==> src/rtl/ram_rr_arbiter.sv <==
// ram_rr_arbiter: two-client round-robin arbiter driving registered ports of a sync RAM.
// Define RAM_ARB_LOCK_EN to let a client hold its grant across beats via lockN.
module ram_rr_arbiter #(
    parameter int AW = 4,
    parameter int DW = 8
) (
    input  logic          clk,
    input  logic          rst,
    input  logic          req0,
    input  logic          req1,
    input  logic          we0,
    input  logic          we1,
    input  logic [AW-1:0] addr0,
    input  logic [AW-1:0] addr1,
    input  logic [DW-1:0] wdata0,
    input  logic [DW-1:0] wdata1,
    input  logic          lock0,
    input  logic          lock1,
    output logic          gnt0,
    output logic          gnt1,
    output logic          rvalid0,
    output logic          rvalid1,
    output logic [DW-1:0] rdata,
    output logic          ram_wr_en,
    output logic [AW-1:0] ram_wr_addr,
    output logic [DW-1:0] ram_wr_data,
    output logic [AW-1:0] ram_rd_addr,
    input  logic [DW-1:0] ram_rd_data
);
    logic          prio_q, prio_d, wr_en_q, wr_en_d;
    logic [AW-1:0] wr_addr_q, wr_addr_d, rd_addr_q, rd_addr_d;
    logic [DW-1:0] wr_data_q, wr_data_d, rdata_q, rdata_d;
    logic          v1_q, v1_d, v2_q, v2_d, t1_q, t1_d, t2_q, t2_d;
    logic          pick0, acc, sel, we, frozen;
    logic [AW-1:0] addr;
    logic [DW-1:0] wdata;
`ifdef RAM_ARB_LOCK_EN
    typedef enum logic [1:0] {IDLE, OWN0, OWN1} state_t;
    state_t state_q, state_d;
    always_comb begin
        pick0 = req0 & (~req1 | ~prio_q);
        gnt0 = ~rst & ((state_q == OWN0) ? req0 : ((state_q == IDLE) & pick0));
        gnt1 = ~rst & ((state_q == OWN1) ? req1 : ((state_q == IDLE) & req1 & ~pick0));
        frozen = state_q != IDLE;
        state_d = (state_q == OWN0) ? ((~req0 | (gnt0 & ~lock0)) ? IDLE : OWN0)
                : (state_q == OWN1) ? ((~req1 | (gnt1 & ~lock1)) ? IDLE : OWN1)
                : (gnt0 & lock0) ? OWN0 : (gnt1 & lock1) ? OWN1 : IDLE;
    end
    always_ff @(posedge clk) state_q <= rst ? IDLE : state_d;
`else
    logic unused_lock;
    assign unused_lock = lock0 | lock1;
    always_comb begin
        pick0 = req0 & (~req1 | ~prio_q);
        gnt0 = ~rst & pick0;
        gnt1 = ~rst & req1 & ~pick0;
        frozen = 1'b0;
    end
`endif
    always_comb begin
        acc = gnt0 | gnt1;
        sel = gnt1;
        we = sel ? we1 : we0;
        addr = sel ? addr1 : addr0;
        wdata = sel ? wdata1 : wdata0;
        prio_d = (acc & ~frozen) ? ~sel : prio_q;
        wr_en_d = acc & we;
        wr_addr_d = (acc & we) ? addr : wr_addr_q;
        wr_data_d = (acc & we) ? wdata : wr_data_q;
        rd_addr_d = (acc & ~we) ? addr : rd_addr_q;
        v1_d = acc & ~we;
        t1_d = sel;
        v2_d = v1_q;
        t2_d = t1_q;
        rdata_d = v2_q ? ram_rd_data : rdata_q;
    end
    // The read tag pipeline is reset so in-flight reads never produce rvalid after rst.
    always_ff @(posedge clk) begin
        if (rst) begin
            prio_q    <= 1'b0;
            wr_en_q   <= 1'b0;
            wr_addr_q <= '0;
            wr_data_q <= '0;
            rd_addr_q <= '0;
            rdata_q   <= '0;
            v1_q      <= 1'b0;
            v2_q      <= 1'b0;
            t1_q      <= 1'b0;
            t2_q      <= 1'b0;
        end else begin
            prio_q    <= prio_d;
            wr_en_q   <= wr_en_d;
            wr_addr_q <= wr_addr_d;
            wr_data_q <= wr_data_d;
            rd_addr_q <= rd_addr_d;
            rdata_q   <= rdata_d;
            v1_q      <= v1_d;
            v2_q      <= v2_d;
            t1_q      <= t1_d;
            t2_q      <= t2_d;
        end
    end
    assign rvalid0     = v2_q & ~t2_q;
    assign rvalid1     = v2_q & t2_q;
    assign rdata       = rdata_d;
    assign ram_wr_en   = wr_en_q;
    assign ram_wr_addr = wr_addr_q;
    assign ram_wr_data = wr_data_q;
    assign ram_rd_addr = rd_addr_q;
endmodule

==> config.mk <==
export PLATFORM = asap7
export DESIGN_NAME = ram_rr_arbiter
export DESIGN_NICKNAME = d
export VERILOG_FILES = /design/src/rtl/ram_rr_arbiter.sv
export SDC_FILE = /design/constraint.sdc
export NUM_CORES = 1
export LEC_CHECK = 0
export BUFFER_PORTS_ARGS = -buffer_cell BUFx2_ASAP7_75t_R
export CAP_MARGIN = 10
export CORE_ASPECT_RATIO = 0.6
export CORE_MARGIN = 2
export CORE_UTILIZATION = 43
export CORNER = WC
export CTS_CLUSTER_SIZE = 30
export DETAILED_ROUTE_END_ITERATION = 10
export PLACE_DENSITY = 0.79
export SLEW_MARGIN = 5
export SYNTH_ARGS = -nofsm -noshare
export SYNTH_HDL_FRONTEND = slang
export SYNTH_SLANG_ARGS = --single-unit
==> constraint.sdc <==
# times in ps, capacitances in fF
create_clock -name clk -period 325 [get_ports clk]
set_input_delay 32.5 -clock clk [delete_from_list [all_inputs] [get_ports clk]]
set_output_delay 32.5 -clock clk [all_outputs]
set_load 0.5 [all_outputs]
==> results summary, run 1 <==
The mean instance size in the synthesized netlist is 0.1330 um2. The area share of fa/ha/maj cells after synthesis is 0. For this design the top-level I/O count stands at 69. In this run, synthesis produced a sequential element count of 30.

The part of the total power dissipated in sequential elements came out at 0.479. In this run the critical register-to-register path is launched from prio_q. The number of iterations in the first detailed-routing pass came out at 3. STA puts the critical path data arrival time at 390 ps.

The longest clock path from root to sink contains 2 buffers. Ranked by total cell area, the synthesized netlist is headed by DFFHQNx1_ASAP7_75t_R, OAI22x1_ASAP7_75t_R, AOI21x1_ASAP7_75t_R. The type of destination of the critical path is a flop. The part of the total power dissipated in the clock network is 0.273. The number of cells in the finished layout apart from fillers is 293. Of all nets on the critical path, the largest fanout is 6. The source of the worst hold timing path is wdata1[3]. The post-route clock skew is 5.333 ps. The instance count after placement with tap cells included is 261. In the routed design, unresolved DRC markers number 0. The mean routed wirelength per cell is 1.894 um. The required time of the critical path came out at 380 ps. The number of nets with antenna violations after routing came out at 0. The initial standard-cell utilization of the core came out at 0.4597. The critical path starts at prio_q. The leakage power summed over all cells came out at 406.4 nW. The total of buffers placed on input and output ports is 66. TritonCTS built the clock tree.

By startpoint and endpoint, the worst setup path is classified as reg -> reg. The number of failing hold endpoints at the final stage came out at 0. The analysis attributes to net switching a power of 0.05472 mW.

The area of all placed cells without fillers came out at 30.22 um2. The worst ir drop on vdd came out at 2.996 mV. The setup TNS is -76.87 ps. The tree is rooted in a BUFx2_ASAP7_75t_R. From synthesis to final layout, the design area changed by 42.97%. The pre-CTS setup slack is -2.829 ps.

The areal power density over the cells is 6614 mW/mm2. The final reports fail on negative setup slack. Setup slack on the critical path of the routed design comes to -10.54 ps.

The net count after synthesis is 199. The x dimension of the die came out at 13.05 um. The internal power is 0.1448 mW. The height of the die is 9.431 um.

The clock latency at the later pin of the worst-skew pair came out at 74 ps. After synthesis the cells add up to 21.14 um2. The pin count of the biggest net entering global routing is 21. The flip-flop cell with the highest count after synthesis is DFFHQNx1_ASAP7_75t_R. The H-tree was split into 2 levels. The number of pins with negative max-slew slack in the final report is 0.

The average vias per placed instance came out at 6.290. The first global-routing pass estimated 847 um of wire. After technology mapping, the gate count stands at 159. The minimum period implied by the final worst setup slack is 335.5 ps. The clock-pin transition on the worst setup and hold timing paths is 46 ps. The total number of placement rows is 19.

After global routing the overflow that remains totals 0. The post-synthesis compound-gate area fraction came out at 0.2586. Routability-driven placement finished with a final weighted congestion of 0.5466. In the final layout, the share of cells above drive strength 1 is 0.5412. The vias after detailed routing came out at 1843. At the pin with the least slew margin, the transition time is 66.14 ps. The total power after layout is 0.1999 mW. The total of warnings raised by yosys came out at 1. TritonCTS created 5 clock buffers. The simple logic cell fraction of the synthesized area is 0.1972. For this run, the share of the core covered by cells in the final layout is 0.6573. The top cell type's share of synthesized area is 0.4138. At the end of the flow, the number of nets in the layout was 294. The total routing resource utilization after global routing is 0.05537. CTS saw 30 sinks. The maximum operating frequency came out at 2980 MHz. The sequential element share of the synthesized area came out at 0.4138.

The post-placement cell area came out at 26.97 um2. The number of library cell types mapped by synthesis is 25. Setup repair after global routing could not meet its margin everywhere. The detailed placer's ending HPWL is 409.2 um. The final critical-path share of the clock period came out at 1.032.

After synthesis, the largest family of logic cells by area is compound AO/OA/AOI/OAI gates. The antenna diode instance count is 0. The synthesized design spends more area on one cell type than any other, namely DFFHQNx1_ASAP7_75t_R. Of the total power, combinational logic draws 0.248. Wires add up to 555 um. The number of global-route vias before repair came out at 1776. The flow ran to the end, but the final reports show violations. STA classifies the critical path startpoint as a flop.

The tool flagged a number of max-cap violations equal to 0. The total of endpoints with negative setup slack in the final report came out at 18. The core region is 45.99 um2. The worst pin sits at a relative slew slack of 0.7933. The violation count after the first detailed-route iteration came out at 34. The full die area is 123.1 um2. The fraction of power spent switching nets came out at 0.2737. Of the total synthesized cell area, the portion taken by XOR and XNOR cells is 0. The share of flip-flops with an asynchronous set or reset came out at 0. The tightest hold path in the finished design has a slack of 4.593 ps. The class of the most critical hold timing path is in -> reg.
area by class of cell:
cell class / count / area, um2
Timing Repair Buffer: 101 / 8.296
Timing Repair inverter: 2 / 0.1604
Inverter: 25 / 1.239
Fill cell: 226 / 15.76
Multi-Input combinational cell: 89 / 9.958
Sequential cell: 30 / 8.748
Tap cell: 38 / 1.108
Clock buffer: 8 / 0.7144
worst max-delay path, stage by stage, from the launching register on:
cell                  delay [ps]
DFFHQNx1_ASAP7_75t_R         105
NAND2x2_ASAP7_75t_R           47
BUFx6f_ASAP7_75t_R            39
AND4x1_ASAP7_75t_R            55
AO21x1_ASAP7_75t_R            31
OA211x2_ASAP7_75t_R           38
cell usage in the layout, fill, tap and decap left out, types with 5 or more instances in the layout:
cell	count
BUFx2_ASAP7_75t_R	84
DFFHQNx1_ASAP7_75t_R	30
INVx1_ASAP7_75t_R	22
AND4x1_ASAP7_75t_R	12
AOI21x1_ASAP7_75t_R	12
OAI22x1_ASAP7_75t_R	12
BUFx3_ASAP7_75t_R	11
BUFx6f_ASAP7_75t_R	10
OAI21x1_ASAP7_75t_R	9
AND2x2_ASAP7_75t_R	9
OA211x2_ASAP7_75t_R	7
NOR2x1_ASAP7_75t_R	6
NAND2x1_ASAP7_75t_R	5
cell families (layout without fill, tap and decap cells):
| group | count (synthesis) | count (layout) |
|---|---|---|
| DFF | 30 | 30 |
| AOI/OAI and AO/OA | 45 | 45 |
| and+or+nand+nor | 44 | 44 |
| buffers and inverters | 40 | 136 |
flip-flops by register name, summed over array words and instances, names as in the netlist:
signal,count
t1_q,1
rdata_q,8
t2_q,1
prio_q,1
ram_wr_addr,4
ram_rd_addr,4
ram_wr_data,8
v1_q,1
v2_q,1
ram_wr_en,1
metal layers:
| metal | routed length [um] | global-route usage | share of wire | up-vias |
|---|---|---|---|---|
| M3 | 253 | 0.1051 | 0.46 | 133 |
| M6 | 0 | 0 | 0 | 2 |
| M5 | 78 | 0.04326 | 0.14 | 2 |
| M2 | 167 | 0.1010 | 0.30 | 919 |
| M7 | 4 | 0.003382 | 0.0072 | - |
| M4 | 51 | 0.02170 | 0.092 | 66 |
| M1 | - | - | - | 721 |
worst paths after layout:
kind	cells after the start	endpoint	slack, ps
hold reg to reg	1	t2_q	67
setup / recovery	5	ram_rd_addr[2]	-11
hold / removal	4	ram_wr_data[3]	5
setup reg to reg	5	ram_rd_addr[2]	-11
cell usage after synthesis, drive strengths merged (2+ instances only):
library cell	instances
AOI21	12
OAI21	9
AND4	12
INV	25
OR3	5
OA211	7
NAND2	9
AND2	9
BUF	15
OAI22	12
AND3	2
NOR2	6
DFFHQN	30
AO21	4
power groups by stage:
stage / logic (mW) / clock network (mW) / registers [mW]
after CTS: 0.0480 / 0.0547 / 0.0957
after global routing: 0.0521 / 0.0577 / 0.0959
after detailed placement: 0.0431 / 0 / 0.0993
final: 0.0497 / 0.0545 / 0.0957
after floorplan: 0.0279 / 0 / 0.0991
after global placement: 0.0428 / 0 / 0.0992
repair_timing:
action / 4_1_cts / 5_1_grt
pin swaps: 12 / 12
setup buffers: 8 / 2
gates resized for setup: 9 / 16
setup endpoints to repair: 23 / 26
endpoints found under the hold margin: 12 / 0
hold buffers: 12 / 0
cloned: 2 / 0
Power figures use the tool's default switching activity.
==> run 2: changes to the inputs <==
Settings changed: SETUP_SLACK_MARGIN from default to 30.0.
==> results summary, run 2 (synthesis gave the netlist of run 1 again) <==
The initial standard-cell utilization of the core came out at 0.4597 (unchanged). The startpoint type of the worst setup path is a flop. The most frequent standard cell in the layout excluding fill and tap cells is BUFx2_ASAP7_75t_R.

The setup TNS was -255.8 ps (-178.9 ps). The violation count after the first detailed-route iteration came out at 51 (+50%). The H-tree depth is 2 (unchanged). The worst setup path is of the reg -> reg kind.

The share of the core filled with cells is 0.6833 (+0.02600). The worst ir drop on vdd was 2.650 mV (-12%). The number of nets with antenna violations after routing is 0 (unchanged). The count of pins on the block boundary is 69 (unchanged). The transition time of the tightest slew-check pin came out at 78.30 ps (+12.16 ps). The proportion of layout cells with a drive suffix above 1 is 0.5824 (+0.04120). The data arrival at the endpoint of the critical path is 410 ps (+20 ps). The number of iterations in the first detailed-routing pass came out at 4 (+1). The buffer levels on the longest clock path came out at 2 (unchanged). The highest net fanout along the worst path came out at 5 (-1). The total number of placement rows is 19 (unchanged). The placeable core region came to 45.99 um2 (unchanged). The net count reported at finish came out at 300 (+2.0%). The total routing resource utilization after global routing is 0.05642 (+0.001045). The maximum operating frequency was 2817 MHz (-5.5%). The final critical-path share of the clock period came out at 1.092 (+0.06001). The areal power density over the cells came out at 6447 mW/mm2 (-2.5%). STA classifies the critical path endpoint as a flop. The required time of the critical path came out at 380 ps (about the same).

The post-route worst hold slack is 5.690 ps (+1.097 ps). The final weighted congestion in routability-driven placement was 0.5283 (-3.3%). The total of endpoints with negative setup slack in the final report is 18 (unchanged). The final reports fail on negative setup slack. The total of buffers placed on input and output ports is 66 (unchanged). The clock-pin transition on the worst setup and hold timing paths came out at 45 ps (about the same). The worst slew margin relative to its limit came out at 0.7553 (-0.03800).

The full die area came out at 123.1 um2 (unchanged). The area of all placed cells without fillers is 31.42 um2 (+4.0%). The height of the die came to 9.431 um (unchanged). The flow ran to the end, but the final reports show violations. The number of buffers inserted during clock tree synthesis came out at 5 (unchanged). The number of pins with negative max-slew slack in the final report is 0 (unchanged).

Setup repair after global routing could not meet its margin everywhere. In the layout the commonest cells are BUFx2_ASAP7_75t_R, DFFHQNx1_ASAP7_75t_R, INVx1_ASAP7_75t_R. The total power after layout came out at 0.2026 mW (+1.3%).

The M2 track demand over resource came out at 0.1083 (+0.007367). The post-route clock skew came out at 5.616 ps (+0.2823 ps). The leakage power summed over all cells is 442.7 nW (+8.9%).

The instance count after placement with tap cells included is 256 (-1.9%). The number of sinks on the clock net is 30 (unchanged). The cell sitting at the root of the clock tree is a BUFx2_ASAP7_75t_R. The M4 track demand over resource came to 0.02071 (-0.0009862). The pre-CTS setup slack came to -7.854 ps (-5.025 ps). The number of failing hold endpoints at the final stage was 0 (unchanged). The detailed placer's ending HPWL was 413.9 um (+1.1%). The mean routed wirelength per cell is 1.910 um (+0.82%). The aggregate routed wire length is 571 um (+2.9%).

The vias after detailed routing came to 1869 (+1.4%). The worst setup slack after layout came to -30.04 ps (-19.50 ps). The number of global-route vias before repair came to 1731 (-2.5%). The M3 global-route usage came out at 0.1048 (-0.0002513). The tightest min-delay check is of the in -> reg type. The antenna diode instance count came out at 0 (unchanged).

The global-route wire length before repair came out at 868 um (+2.5%). The layout overhead on the synthesized area is 48.62%. The overflow left after global routing came out at 0 (unchanged). The most utilized layer in the global route result is M2. The number of cells in the finished layout apart from fillers is 299 (+2.0%).

TritonCTS built the clock tree. The number of max-capacitance violations reported is 0 (unchanged). The minimum period implied by the final worst setup slack came to 355.0 ps (+19.50 ps). The average vias per placed instance came to 6.251 (-0.62%). The x dimension of the die is 13.05 um (unchanged).

The post-placement cell area came out at 26.27 um2 (-2.6%). The clock latency at the later pin of the worst-skew pair came to 75 ps (about the same). The pin count of the biggest net entering global routing came out at 28 (+33%). The number of DRC violations after detailed routing is 0 (unchanged).
==> run 2: report_power, final <==
| group | internal (mW) | total, mW | switching [mW] |
|---|---|---|---|
| Clock | 0.0252 | 0.0543 | 0.0291 |
| Sequential | 0.0927 | 0.0957 | 0.00292 |
| Combinational | 0.0285 | 0.0525 | 0.0237 |
| Total | 0.146 | 0.203 | 0.0557 |
==> run 2: worst max-delay path: stages, from the launching register on <==
cell                  delay, ps
DFFHQNx1_ASAP7_75t_R        101
NAND2x2_ASAP7_75t_R          44
BUFx3_ASAP7_75t_R            39
BUFx6f_ASAP7_75t_R           26
AND4x1_ASAP7_75t_R           55
AO21x1_ASAP7_75t_R           31
OA211x2_ASAP7_75t_R          37
==> run 2: routing by layer <==
metal	up-vias	wire length, um
M1	733	-
M2	914	181
M3	157	263
M4	65	58
M5	0	67
M6	0	0
M7	-	0
==> run 2: final cells by class <==
type	instances	area [um2]
fillers	232	14.57
multi-input cells	89	10.37
repair buffers	107	8.952
flip-flops and latches	30	8.748
inverters	25	1.327
well taps	38	1.108
clock buffers	8	0.7144
repair inverters	2	0.2041
==> run 2: repair_timing <==
action                                  4_1_cts  5_1_grt
gates cloned                                  3        0
endpoints found under the setup margin       29       30
pin swaps                                    26        6
hold buffers                                 12        1
hold endpoints to repair                     12        1
setup buffers                                13        6
resized for setup                            49        4
==> run 2: final timing paths <==
path	to	depth (start not counted)	start	slack, ps
max reg2reg	ram_rd_addr[1]	6	prio_q	-30
min reg2reg	t2_q	1	t1_q	68
max	ram_rd_addr[1]	6	prio_q	-30
min	ram_wr_data[2]	4	wdata1[2]	6
==> run 3: changes to the inputs <==
Settings changed: PLACE_DENSITY 0.79 to 0.76.
Clock period 325 ps to 390 ps, I/O delays scaled along.
==> results summary, run 3 (synthesis gave the netlist of run 1 again) <==
The flow ran to the end, and the final reports show no timing, DRC or antenna violations. The number of iterations in the first detailed-routing pass is 3 (-1). The worst setup path is of the reg -> out kind. The vias after detailed routing came to 1693 (-9.4%). The total of endpoints with negative setup slack in the final report came out at 0 (-18). The aggregate routed wire length came out at 512 um (-10%).

The placeable core region came out at 45.99 um2 (unchanged). The violation count after the first detailed-route iteration came out at 31 (-39%). The area of all placed cells without fillers was 28.96 um2 (-7.8%). The class of the most critical hold timing path is in -> reg.

The total number of placement rows is 19 (unchanged). Setup repair after global routing could not meet its margin everywhere. The height of the die came to 9.431 um (unchanged). The antenna diode instance count came out at 0 (unchanged). The leakage power summed over all cells is 384.5 nW (-13%).

The startpoint type of the worst setup path is a flop. The transition time of the tightest slew-check pin is 75.32 ps (-2.988 ps). The final weighted congestion in routability-driven placement is 0.5313 (+0.57%). The full die area came out at 123.1 um2 (unchanged).

The worst ir drop on vdd is 2.310 mV (-13%). The overflow left after global routing is 0 (unchanged). The fraction of power spent switching nets was 0.2612 (-0.01355). The detailed placer's ending HPWL was 399 um (-3.6%). The clock-pin transition on the worst setup and hold timing paths is 44 ps (about the same). The maximum operating frequency came out at 2816 MHz. The root buffer cell chosen for the clock tree is BUFx2_ASAP7_75t_R. The reg2reg setup slack is 42 ps (+72 ps). The number of max-capacitance violations reported came out at 0 (unchanged).

The worst slew margin relative to its limit came out at 0.7646 (+0.009338). The number of DRC violations after detailed routing is 0 (unchanged). The number of global-route vias before repair is 1642 (-5.1%). The post-route clock skew was 6.603 ps (+0.9869 ps). The final critical-path share of the clock period is 0.9104. The pre-CTS setup slack is 39.44 ps (+47.29 ps). The worst setup path is captured at a primary output. The net count reported at finish was 286 (-4.7%).

The number of failing hold endpoints at the final stage came out at 0 (unchanged). The highest net fanout along the worst path is 15 (+10). The layout overhead on the synthesized area is 36.97%. The library cells used most frequently in the layout, excluding fill and tap cells, are BUFx2_ASAP7_75t_R, DFFHQNx1_ASAP7_75t_R, INVx1_ASAP7_75t_R.

The proportion of layout cells with a drive suffix above 1 is 0.5061 (-0.07630). The required time of the critical path is 351 ps (-29 ps). The average vias per placed instance is 5.940 (-5.0%). The pin count of the biggest net entering global routing is 28 (unchanged). The global-route wire length before repair came out at 785 um (-9.6%). The initial standard-cell utilization of the core is 0.4597 (unchanged). The internal power is 0.1215 mW (-17%). The part of the total power dissipated in sequential elements came out at 0.483 (+0.010). The x dimension of the die was 13.05 um (unchanged).

TritonCTS built the clock tree. The most frequent standard cell in the layout excluding fill and tap cells is BUFx2_ASAP7_75t_R. The total power after layout is 0.1650 mW (-19%). The minimum period implied by the final worst setup slack is 355.1 ps. The number of nets with antenna violations after routing came out at 0 (unchanged).

The total routing resource utilization after global routing came out at 0.05034 (-0.006076). The part of the total power dissipated in the clock network came out at 0.289 (+0.021). The number of buffers inserted during clock tree synthesis is 5 (unchanged). The areal power density over the cells came to 5699 mW/mm2 (-12%). The total of buffers placed on input and output ports is 66 (unchanged). The post-placement cell area came out at 25.73 um2 (-2.1%). The mean routed wirelength per cell came out at 1.796 um (-5.9%). The buffer levels on the longest clock path is 2 (unchanged). The combinational cell fraction of total power came to 0.228 (-0.031). The number of pins with negative max-slew slack in the final report was 0 (unchanged). The number of sinks on the clock net came to 30 (unchanged). The switching power of the nets came out at 0.04311 mW (-23%). The clock latency at the later pin of the worst-skew pair came out at 73 ps (about the same).

The worst setup slack after layout is 34.94 ps (+64.98 ps). The count of pins on the block boundary came to 69 (unchanged). The H-tree depth is 2 (unchanged).

The setup TNS is 0 ps (+255.8 ps). The data arrival at the endpoint of the critical path came out at 316 ps (-94 ps).
## run 3: path summary, 6_finish.rpt
check,depth (start not counted),endpoint,start
setup reg to reg,5,ram_wr_data[3],prio_q
hold / removal,4,ram_wr_data[0],wdata1[0]
setup / recovery,4,rdata[5],v2_q
hold reg to reg,1,t2_q,t1_q
## run 3: metrics by stage
step	hold slack (ps)	instances	utilization
6_report	12.16	285	0.6297
5_1_grt	9.312	285	0.6297
4_1_cts	0.2875	280	0.6208
3_5_place_dp	72.32	251	0.5596
3_3_place_gp	72.51	251	0.5596
2_1_floorplan	49.76	159	-
## run 3: layout make-up
cell class                      count  area (um2)
Timing Repair Buffer               95       7.494
Fill cell                         242       17.03
Clock buffer                        8      0.7582
Inverter                           25       1.210
Sequential cell                    30       8.748
Multi-Input combinational cell     89       9.637
Tap cell                           38       1.108
## run 3: routing by layer
layer,track usage,vias to the layer above,routed length [um]
M7,0,-,0
M6,0,0,0
M5,0.03684,0,64
M4,0.02334,64,44
M3,0.09374,111,232
M2,0.09458,812,170
M1,-,706,-
## run 3: worst max-delay path: stages, from the launching register on
cell	delay, ps
DFFHQNx1_ASAP7_75t_R	105
INVx4_ASAP7_75t_R	46
BUFx2_ASAP7_75t_R	42
OAI21x1_ASAP7_75t_R	16
BUFx2_ASAP7_75t_R	32
## run 3: power groups by stage
stage / Combinational (mW) / Sequential [mW] / Clock (mW)
final: 0.0376 / 0.0798 / 0.0477
after floorplan: 0.0231 / 0.0826 / 0
after CTS: 0.0373 / 0.0798 / 0.0483
after detailed placement: 0.0327 / 0.0828 / 0
after global placement: 0.0325 / 0.0828 / 0
after global routing: 0.0398 / 0.0800 / 0.0504
## run 3: timing repair
item | CTS | global route
endpoints found under the hold margin | 15 | 1
setup buffers | 9 | 4
gates resized for setup | 5 | 0
hold buffers | 12 | 1
pin swaps | 3 | 0
endpoints found under the setup margin | 13 | 8
